**src/rtl/rr_arbiter.sv**
```systemverilog
// rr_arbiter: N-way bus arbiter, fixed-priority or round-robin, with optional hold-time preemption
module rr_arbiter #(
  parameter int NUMBER_OF_DEVICES   = 4,
  parameter int DEVICE_NUMBER_WIDTH = NUMBER_OF_DEVICES > 2 ? $clog2(NUMBER_OF_DEVICES) : 1,
  parameter int ROUND_ROBIN         = 1,
  parameter int MAX_HOLD_CYCLES     = 0
) (
  input  logic                           clock,
  input  logic                           reset,
  input  logic [NUMBER_OF_DEVICES-1:0]   request,
  output logic [NUMBER_OF_DEVICES-1:0]   grant,
  output logic                           grant_valid,
  output logic [DEVICE_NUMBER_WIDTH-1:0] owner,
  output logic                           preempted
);
  localparam int N  = NUMBER_OF_DEVICES;
  localparam int DW = DEVICE_NUMBER_WIDTH;
  localparam int HW = MAX_HOLD_CYCLES > 0 ? $clog2(MAX_HOLD_CYCLES + 1) : 1;
  typedef enum logic {IDLE, GRANTED} state_t;
  state_t          state, state_n;
  logic [N-1:0]    grant_n, mask, mask_n, eligible;
  logic [DW-1:0]   owner_n, ptr, ptr_n, winner, idx;
  logic [HW-1:0]   hold, hold_n;
  logic            preempted_n;
  // winner search: the just-preempted device steps aside only if someone else is asking
  always_comb begin
    eligible = |(request & ~mask) ? request & ~mask : request;
    winner   = '0;
    idx      = '0;
    for (int k = N - 1; k >= 0; k--) begin
      idx = DW'(((ROUND_ROBIN != 0 ? int'(ptr) : 0) + k) % N);
      winner = eligible[idx] ? idx : winner;
    end
  end
  // next state: arbitrate in IDLE, hold or release/preempt in GRANTED
  always_comb begin
    state_n     = state;
    grant_n     = grant;
    owner_n     = owner;
    ptr_n       = ptr;
    hold_n      = hold;
    mask_n      = mask;
    preempted_n = 1'b0;
    if (state == IDLE) begin
      mask_n = '0;
      if (|eligible) begin
        state_n = GRANTED;
        grant_n = N'(1) << winner;
        owner_n = winner;
        hold_n  = HW'(1);
        ptr_n   = winner == DW'(N - 1) ? '0 : winner + 1'b1;
      end
    end else if (!request[owner]) begin
      state_n = IDLE;
      grant_n = '0;
      hold_n  = '0;
    end else if (MAX_HOLD_CYCLES != 0 && hold == HW'(MAX_HOLD_CYCLES)) begin
      state_n     = IDLE;
      grant_n     = '0;
      hold_n      = '0;
      preempted_n = 1'b1;
      mask_n      = grant;
    end else begin
      hold_n = hold + HW'(hold != '1);
    end
  end
  // state and registered outputs
  always_ff @(posedge clock) begin
    if (reset) begin
      state       <= IDLE;
      grant       <= '0;
      grant_valid <= 1'b0;
      owner       <= '0;
      preempted   <= 1'b0;
      ptr         <= '0;
      hold        <= '0;
      mask        <= '0;
    end else begin
      state       <= state_n;
      grant       <= grant_n;
      grant_valid <= |grant_n;
      owner       <= owner_n;
      preempted   <= preempted_n;
      ptr         <= ptr_n;
      hold        <= hold_n;
      mask        <= mask_n;
    end
  end
endmodule

```
**config.mk**
```make
export PLATFORM = ihp-sg13g2
export DESIGN_NAME = rr_arbiter
export DESIGN_NICKNAME = d
export VERILOG_FILES = /design/src/rtl/rr_arbiter.sv
export SDC_FILE = /design/constraint.sdc
export NUM_CORES = 1
export LEC_CHECK = 0
export ABC_AREA = 1
export BUFFER_PORTS_ARGS = -buffer_cell sg13g2_buf_2
export CORE_AREA = 24 24 87 90
export CTS_BUF_LIST = sg13g2_buf_2 sg13g2_buf_4 sg13g2_buf_8
export CTS_CLUSTER_SIZE = 4
export DETAILED_ROUTE_END_ITERATION = 6
export DIE_AREA = 0 0 111 114
export SYNTH_ARGS = -nofsm -noshare
export SYNTH_HDL_FRONTEND = slang
export SYNTH_SLANG_ARGS = --single-unit
```
**constraint.sdc**
```tcl
create_clock -name clock -period 1.5 [get_ports clock]
set_input_delay 0.075 -clock clock [delete_from_list [all_inputs] [get_ports clock]]
set_output_delay 0.075 -clock clock [all_outputs]
set_load 0.01 [all_outputs]
```
---- Word-level counts from Yosys, hierarchy flattened ----
Index checks and enable logic that the tools add are counted.
cells by class
  multiplexer cells ....................... 21
  shift operators ......................... 1
  equal/unequal tests ..................... 1
  magnitude comparators ................... 5
  $add $sub $neg .......................... 4
  reduce and logical (&&, ||, !) cells .... 3
  bitwise logic cells ..................... 1
operator list
  cell                                                                  count
  2-bit by 3-bit < comparator with 1-bit output, second input constant  5
  4-bit 2-to-1 mux                                                      3
  1-bit binary-select mux with 2-bit select                             5
  2-bit 2-to-1 mux                                                      5
  1-bit 2-to-1 mux                                                      8
  4-bit OR reduction                                                    2
  2-bit by 1-bit adder with 2-bit output, second input constant         2
  2-bit adder, second input constant                                    2
  1-bit by 2-bit << shifter with 4-bit output, first input constant     1
  2-bit equality test, second input constant                            1
  2-bit AND reduction                                                   1
  1-bit inverter                                                        1
word-level totals
  bits of input ports ..................... 6
  flip-flop bits (word level) ............. 10
  logic and storage cells ................. 41

---- Longest topological paths before layout ----
Gate-level depths: netlist of the first run.
  depth after elaboration ................. 11
  mapped depth ............................ 15

---- Worst setup path after synthesis of the first run ----
Ideal clock, no wire load.
  path kind ............................... reg-to-reg
  start point ............................. register ptr[0]
  end point ............................... register grant_valid
  cell stages (with the launch flop) ...... 12
  arrival ................................. 0.986 ns
  setup slack ............................. 0.390 ns
  library setup time ...................... 0.124 ns
  buffers on the path ..................... 1
  period minus slack after synthesis ...... 1.110 ns
  cells stage by stage .................... dfrbpq_1 -> buf_16 -> xnor2_1 -> nor2_2 -> nor2_2 -> nand2_2 -> nand3_1 -> nand3_1 -> nand2_2 -> nand2_2 -> nor2b_2 -> a21oi_2
on the way
  cells in the longest elaborated chain, start to end .. 11
  elaborated cells on any way between the ends .. 19
  classes of those cells .................. add/sub: 3; shift: 1; mux: 14; reduce/logical: 1
ends and longest elaborated chain
  item                                           RTL line  source
  start, declared                                22        logic [DW-1:0] owner_n, ptr, ptr_n, winner, idx;
  start signal, assigned                         84        ptr <= ptr_n;
  2-bit adder                                    31        idx = DW'(((ROUND_ROBIN != 0 ? int'(ptr) : 0) + k) % N);
  1-bit binary-select mux with 2-bit select      32        winner = eligible[idx] ? idx : winner;
  1-bit 2-to-1 mux (not written as such)         32
  2-bit 2-to-1 mux (3 in a row)                  32
  2-bit 2-to-1 mux *                             32
  1-bit by 2-bit << shifter with 4-bit output *  48        grant_n = N'(1) << winner;
  4-bit 2-to-1 mux *                             46        if (|eligible) begin
  4-bit 2-to-1 mux *                             44        if (state == IDLE) begin
  4-bit OR reduction *                           81        grant_valid <= |grant_n;
  end signal, assigned                           81
  end, declared                                  12        output logic grant_valid,
Every way passes the cells marked *; elsewhere a longest branch is shown, timed or not. The select of a mux whose other input is x is not followed.
A chain may end at the register's enable or synchronous reset.

---- Final worst setup path of the first run ----
Ends and elaborated chain as after synthesis.

==> results of run 1 <==
## flip-flops by register name (all words and copies together), names as in the netlist
name and cells:
grant_valid 1, grant 4, state 1, owner 2, ptr 2
## stage by stage
stage	hold slack, ps	util, %	instance area, um2	power, mW
2_1_floorplan	242	-	1490	0.998
3_3_place_gp	234	40.6	1550	1.10
3_5_place_dp	233	40.6	1550	1.11
4_1_cts	56.8	41.4	1570	1.20
5_1_grt	58.3	41.4	1570	1.30
6_report	64.7	41.4	1570	1.19
## critical path: stages, from the launching register on
cell and delay [ps]:
dfrbpq_1 340, xnor2_1 190, nor2_2 80, nor2_2 60, nand2_2 70, nand3_1 70
nand3_1 150, nand2_2 60, nand2_2 50, nor2b_2 90, a21oi_2 60
## kinds of logic after synthesis
logic type / after synthesis / share of synthesized area, %
buf+inv: 15 / 9.68
other cells: 2 / 1.02
xor+xnor: 1 / 1.02
compound gates: 18 / 12.6
simple gates: 68 / 41.3
flops: 10 / 34.4
## cells in the mapped netlist
cell type	instances	share of area, %
a221oi_1	1	1.0
and2_1	2	1.3
nand3_1	9	5.7
a21oi_2	2	2.0
inv_8	1	1.3
nor4_2	1	1.5
a21oi_1	10	6.4
xnor2_1	1	1.0
buf_16	1	3.2
nor2b_2	1	0.89
inv_1	11	4.2
tielo	1	0.51
dfrbpq_1	10	34
nand2_1	31	16
nand2_2	7	5.4
nor2_2	5	3.8
o21ai_1	5	3.2
tiehi	1	0.51
nor2b_1	1	0.64
nor3_1	1	0.64
nand2b_2	1	1.0
buf_1	2	1.0
nor2_1	9	4.6
## metal layers
layer | up-vias | global-route usage [%] | part of all wire [%]
Metal2 | 298 | 6.59 | 51
Metal4 | 0 | 0 | 1.4
Metal3 | 6 | 4.94 | 47
Metal5 | - | 0 | 0
Metal1 | 403 | - | -
## final timing paths
path,depth (start not counted),to
max,10,grant_valid
min,2,grant_valid
max reg2reg,10,grant_valid
min reg2reg,2,grant[1]
## power breakdown
part / internal [mW] / switching [mW]
sequential: 0.479 / 0.0594
combinational: 0.228 / 0.331
clock: 0.0397 / 0.0505
## cell usage in the layout (no fill, tap or decap)
master / Yosys / layout
nor2b_1: 1 / 1
buf_2: 0 / 15
nor4_2: 1 / 1
nand3_1: 9 / 9
inv_8: 1 / 1
a21oi_1: 10 / 10
nor2_2: 5 / 5
nor3_1: 1 / 1
a221oi_1: 1 / 1
tiehi: 1 / 10
o21ai_1: 5 / 5
inv_1: 11 / 11
nand2_1: 31 / 31
nand2b_2: 1 / 1
a21oi_2: 2 / 2
and2_1: 2 / 2
nor2b_2: 1 / 1
nor2_1: 9 / 9
tielo: 1 / 1
buf_1: 2 / 1
xnor2_1: 1 / 1
dfrbpq_1: 10 / 10
nand2_2: 7 / 7
## layout make-up
cell class | instances | area (um2)
Sequential cell | 10 | 490
Fill cell | 268 | 2230
Timing Repair Buffer | 13 | 116
Tie cell | 11 | 79.8
Inverter | 12 | 78.0
Clock buffer | 3 | 27.2
Multi-Input combinational cell | 87 | 782
==> results_dict.tcl, run 1 <==
set metrics [dict create \
    status "finished clean" \
    peakVddDrop_mv 7.38 \
    timing.fmax_ghz 0.751 \
    first_global_vias 726 \
    wl_metal4_um 34 \
    dp_hpwl_mm 2.08 \
    clk_latency_ps 150 \
    crit_fanout 8 \
    ant_nets 0 \
    layout.cells.non_filler 136 \
    gr-total-overflow 0 \
    setup_violations 0 \
    grt_pass1_wl_mm 4.02 \
    cts_buffer_depth 2 \
    drt-metal2-wl_mm 1.23 \
    ys_seq_area_share_pct 34.4 \
    crit_path_end_kind "flip-flop" \
    clkTransAtPathRegs_ps 50 \
    vias_per_cell 5.20 \
    synth_area_per_cell_um2 12.5 \
    timing.final.crit_period_ps 1330 \
    wire_per_inst_um 17.7 \
    chipHeight_um 114 \
    synth-seq-cells 10 \
    tap_cells 0 \
    grt_antenna_before_repair 0 \
    coreArea_um2 3800 \
    fin_ws_ps 169 \
    required_ps 1540 \
    hold_path_class "in2reg" \
    cts-root-buf "buf_2" \
    syn_area_um2 1420 \
    die_x_um 111 \
    top_level_ports 14 \
    cts_tree "done" \
    nets 144 \
    powerDensity_nw_per_um2 755 \
    finalCritPeriodShare_pct 88.8 \
    dp.cells 133 \
    ctsResizeCount 0 \
    drive_gt1_share_pct 24.3 \
    worstMarginPinSlew_ps 240 \
    pre_cts_ws_ps 188 \
    ff2ff_setup_slack_ps 170 \
    grt_usage_pct 2.83 \
    startpoint_type "flip-flop" \
    relSlewSlack_pct 90.4 \
    synth.distinct_cells 23 \
    htreeDepth 1 \
    remaining_drc_errors 0 \
    drv_fanout 0 \
    setup.worst_path.start "ptr[0]" \
    place.gp.congestion 0.487 \
    r2r_start "ptr[0]" \
    finalHoldViolations 0 \
    dieArea_um2 12700 \
    critPathKind "reg2reg" \
    p_leak_nw 140 \
    hold_buffers 0 \
    initial_core_util_pct 37.5 \
    grt_max_degree 9 \
    ys_warn_count 1 \
    wl_metal3_mm 1.14 \
    numPortBuffers 12 \
    cts_made_buffers 3 \
    rows 16 \
    clock_skew_ps 1.52 \
    cts_sinks 10 \
    post-cts-setup-buffers 0 \
    syn_inst 114 \
    cap_viol_max_count 0 \
    rsz0062_at_grt "no" \
    setup-tns-final_ps 0 \
    arrival_ps 1370 \
    hold_start "reset" \
    syn_to_final_growth_pct 10.4 \
    vias 707 \
    dr.pass1.iters 4 \
    slew_viol_final 0 \
    drt_wl_total_mm 2.40 \
    diodes 0 \
    dr.first_iter.drc_count 57 \
]
Power figures use the tool's default switching activity.
==> run 2, diff against run 1 <==
Clock period 1.5 ns to 1.39 ns, I/O delays scaled along.
==> run 2 against run 1 <==
Worst hold slack worse by 7.5 ps; combinational power up 8.4%; clock skew up 1.7 ps; register-to-register slack about the same; utilization up 0.29 points; sequential power up 8.9%; wire length up 2.3%; critical endpoint unchanged.
==> results_dict.tcl, run 2 (synthesized netlist as in run 1, its figures left out) <==
set metrics [dict create \
    htreeDepth 1 \
    tap_cells 0 \
    timing.fmax_ghz 0.817 \
    final_cell_mix "nand2_1, buf_2, inv_1, a21oi_1, tiehi" \
    place.gp.congestion 0.487 \
    final-seq-area_um2 494 \
    cts_sinks 10 \
    r2r_start "ptr[0]" \
    finalHoldViolations 0 \
    coreArea_um2 3800 \
    routed.top_layer "Metal4" \
    timing.final.crit_period_ps 1220 \
    dr.pass1.iters 4 \
    critPathKind "reg2reg" \
    wire_per_inst_um 17.9 \
    fill_cells 260 \
    largest_register_ffs 4 \
    critPathMostFrequentCell "nand2_2" \
    grt_antenna_before_repair 0 \
    setup.worst_path.start "ptr[0]" \
    setup_violations 0 \
    regMostFlops "grant" \
    initial_core_util_pct 37.5 \
    dp_hpwl_mm 2.09 \
    reg2reg_to "grant_valid" \
    startpoint_type "flip-flop" \
    clkTransAtPathRegs_ps 60 \
    multiInputGateArea_um2 782 \
    remaining_drc_errors 0 \
    top_level_ports 14 \
    cts_made_buffers 3 \
    grt_pass1_wl_mm 4.16 \
    ff2ff_setup_slack_ps 170 \
    grt_usage_pct 2.93 \
    hold_path_class "in2reg" \
    powerDensity_nw_per_um2 817 \
    critPathSlowestCell "dfrbpq_2" \
    final_common_cell "nand2_1" \
    vias_per_cell 5.10 \
    drv_fanout 0 \
    numPortBuffers 12 \
    worstMarginPinSlew_ps 222 \
    required_ps 1440 \
    die_x_um 111 \
    finalCritPeriodShare_pct 88.0 \
    endpoint "grant_valid" \
    crit_chain "nor2_2 -> nor2_2 -> nand2_1 -> nand2_1 -> nand2_2 -> nand3_1 -> nand3_1 -> nand2_2 -> nand2_2 -> nor2b_2 -> a21oi_2" \
    slew_viol_final 0 \
    grt_max_degree 9 \
    cts_buffer_depth 2 \
    p_total_mw 1.29 \
    first_global_vias 736 \
    rsz0062_at_grt "no" \
    relSlewSlack_pct 91.1 \
    cts_tree "done" \
    arrival_ps 1270 \
    gr-total-overflow 0 \
    crit_fanout 8 \
    drt-metal2-wl_mm 1.32 \
    rows 16 \
    post-cts-setup-buffers 0 \
    ant_nets 0 \
    clk_latency_ps 160 \
    syn_to_final_growth_pct 11.2 \
    diodes 0 \
    cts-root-buf "buf_2" \
    wl_metal4_um 34 \
    dr.first_iter.drc_count 41 \
    nets 145 \
    peakVddDrop_mv 7.09 \
    dieArea_um2 12700 \
    hold_start "reset" \
    slowest_delay_ps 270 \
    cap_viol_max_count 0 \
    largestRegisters "grant (4), owner (2), ptr (2)" \
    vias 699 \
    drt_wl_total_mm 2.46 \
    crit_path_end_kind "flip-flop" \
    r2r_cells 11 \
    drive_gt1_share_pct 25.5 \
    chipHeight_um 114 \
    p_leak_nw 142 \
    wl_metal3_mm 1.10 \
    status "finished clean" \
    clock_skew_ps 3.17 \
    setup-tns-final_ps 0 \
]
[run 2: changes by cell type in the layout (fill, tap and decap cells not counted), sizes merged]
cell  previous run  this run
buf             16        17
[run 2: through the flow]
| step | utilization, % | hold WS, ps | cell area (um2) | cells | setup slack [ps] |
|---|---|---|---|---|---|
| 5_1_grt | 41.7 | 54.6 | 1580 | 137 | 1.86 |
| 2_1_floorplan | - | 237 | 1490 | 123 | 280 |
| 3_3_place_gp | 40.8 | 229 | 1550 | 134 | 90.1 |
| 6_report | 41.7 | 57.1 | 1580 | 137 | 166 |
| 4_1_cts | 41.6 | 56.2 | 1580 | 137 | 61.6 |
| 3_5_place_dp | 40.8 | 232 | 1550 | 134 | 78.5 |
[run 2: cell type report]
class / count / area share (%)
multi-input cells: 87 / 49.4
flip-flops and latches: 10 / 31.2
tie cells: 11 / 5.04
clock buffers: 3 / 1.72
repair buffers: 14 / 7.79
inverters: 12 / 4.93
[run 2: per-layer routing]
layer	vias up	track usage (%)
Metal2	290	7.17
Metal4	0	0
Metal3	6	4.83
Metal1	403	-
Metal5	-	0
[run 2: worst min-delay path by stage]
stage	endpoint	cells past startpoint
after CTS	grant_valid	2
after detailed placement	grant_valid	2
after floorplan	grant_valid	0
after global routing	grant_valid	2
after global placement	grant_valid	2
final	grant_valid	2
[run 2: power breakdown]
group | total (mW) | switching (mW) | internal (mW)
Clock | 0.101 | 0.0582 | 0.0429
Combinational | 0.606 | 0.359 | 0.247
Sequential | 0.587 | 0.0658 | 0.522
Total | 1.29 | 0.483 | 0.811
[run 2: critical path: cells and delay by family (launching register included)]
family           cells  cell delay [ps]
AND/OR/NAND/NOR     10              770
flip-flops           1              270
AO/OA/AOI/OAI        1               60
[run 2: repair_timing]
item | in CTS | in global routing
endpoints found under the setup margin | 0 | 2
gates resized for setup | 0 | 2
hold buffers | 0 | 0
==> run 3, diff against run 2 <==
Settings changed: PLACE_DENSITY set to 0.63.
==> run 3 against run 2 <==
Utilization stayed put; cell area is the same; die area stayed put; critical path depth unchanged; wire length rose by 5.0%; critical endpoint unchanged; largest power group unchanged; total power increased by 1.0%; clock power is essentially flat; worst hold slack got worse by 4.9 ps; first-iteration DRC count is 98% higher; sequential cell count is the same; combinational power is 1% higher; fmax down 2.6%.
==> results_dict.tcl, run 3 (synthesized netlist as in run 1, its figures left out) <==
set metrics [dict create \
    status "finished clean" \
    critPathKind "reg2reg" \
    drv_fanout 0 \
    final_cell_mix "nand2_1, buf_2, inv_1, a21oi_1, tiehi" \
    vias 753 \
    ff2ff_setup_slack_ps 130 \
    cap_viol_max_count 0 \
    vias_per_cell 5.50 \
    coreArea_um2 3800 \
    ctsResizeCount 0 \
    fin_util_pct 41.7 \
    dr.pass1.iters 4 \
    cts-root-buf "buf_2" \
    hold_path_class "in2reg" \
    first_global_vias 719 \
    rows 16 \
    chipHeight_um 114 \
    dieArea_um2 12700 \
    wire_per_inst_um 18.8 \
    timing.final.crit_period_ps 1260 \
    slowest_delay_ps 270 \
    dp_hpwl_mm 2.18 \
    gr-total-overflow 0 \
    grt_pass1_wl_mm 4.13 \
    setup_violations 0 \
    reg2reg_to "grant_valid" \
    critPathSlowestCell "dfrbpq_2" \
    slew_viol_final 0 \
    dr.first_iter.drc_count 81 \
    tap_cells 0 \
    clock_skew_ps 7.60 \
    r2r_cells 11 \
    nets 145 \
    required_ps 1440 \
    grt_antenna_before_repair 0 \
    finalCritPeriodShare_pct 90.4 \
    ant_nets 0 \
    htreeDepth 1 \
    grt_usage_pct 2.98 \
    final_common_cell "nand2_1" \
    arrival_ps 1300 \
    min_delay_path_depth 2 \
    crit_fanout 8 \
    initial_core_util_pct 37.5 \
    crit_buf_inv 0 \
    largest_register_ffs 4 \
    clk_latency_ps 170 \
    top_level_ports 14 \
    worstMarginPinSlew_ps 245 \
    syn_to_final_growth_pct 11.2 \
    diodes 0 \
    cts_made_buffers 3 \
    timing.fmax_ghz 0.796 \
    place.gp.congestion 0.495 \
    critPathMostFrequentCell "nand2_2" \
    peakVddDrop_mv 8.61 \
    cts_tree "done" \
    grt_max_degree 9 \
    r2r_start "ptr[0]" \
    finalHoldViolations 0 \
    clkTransAtPathRegs_ps 60 \
    rsz0062_at_grt "no" \
    crit_chain "nor2_2 -> nor2_2 -> nand2_1 -> nand2_1 -> nand2_2 -> nand3_1 -> nand3_1 -> nand2_2 -> nand2_2 -> nor2b_2 -> a21oi_2" \
    min_to "owner[1]" \
    post-cts-setup-buffers 0 \
    setup-tns-final_ps 0 \
    numPortBuffers 12 \
    crit_path_end_kind "flip-flop" \
    remaining_drc_errors 0 \
    hold_buffers 0 \
    powerDensity_nw_per_um2 826 \
    relSlewSlack_pct 90.2 \
    pre_cts_ws_ps 51.4 \
    drive_gt1_share_pct 25.5 \
    startpoint_type "flip-flop" \
    regMostFlops "grant" \
    fin_ws_ps 134 \
    die_x_um 111 \
    p_total_mw 1.31 \
    drt_wl_total_mm 2.58 \
    largestRegisters "grant (4), owner (2), ptr (2)" \
    p_leak_nw 140 \
    cts_sinks 10 \
    cpLargestDelayFamily "simple AND/OR/NAND/NOR gates" \
    hold_start "reset" \
    cts_buffer_depth 2 \
]
-- run 3: cell counts in the layout (fill, tap and decap cells not counted) --
Identical to the previous run, type by type.
-- run 3: layout make-up --
class	count	area, um2
fillers	267	2220
multi-input cells	87	782
flip-flops and latches	10	494
repair buffers	14	123
tie cells	11	79.8
inverters	12	78.0
clock buffers	3	27.2
-- run 3: power breakdown --
group          internal [mW]  switching, mW
registers              0.521         0.0672
logic                  0.247          0.368
clock network         0.0430         0.0610
total                  0.811          0.497
-- run 3: worst max path at each step --
stage | start | end | depth (start not counted)
floorplan | ptr[0] | grant_valid | 11
global placement | ptr[0] | grant_valid | 11
detailed placement | ptr[0] | grant_valid | 11
CTS | ptr[0] | grant_valid | 11
global route | ptr[0] | grant_valid | 11
finish | ptr[0] | grant_valid | 11
-- run 3: metrics by stage --
stage	std cells	hold WS, ps	instance area (um2)
detailed placement	134	225	1550
finish	137	52.2	1580
global route	137	49.2	1580
CTS	137	47.8	1580
global placement	134	224	1550
floorplan	123	237	1490
-- run 3: per-layer routing --
layer / routed length [um] / share of wire, % / GRT usage (%)
Metal2: 1490 / 58 / 8.33
Metal3: 1060 / 41 / 4.18
Metal4: 27 / 1.0 / 0
Metal5: 0 / 0 / 0
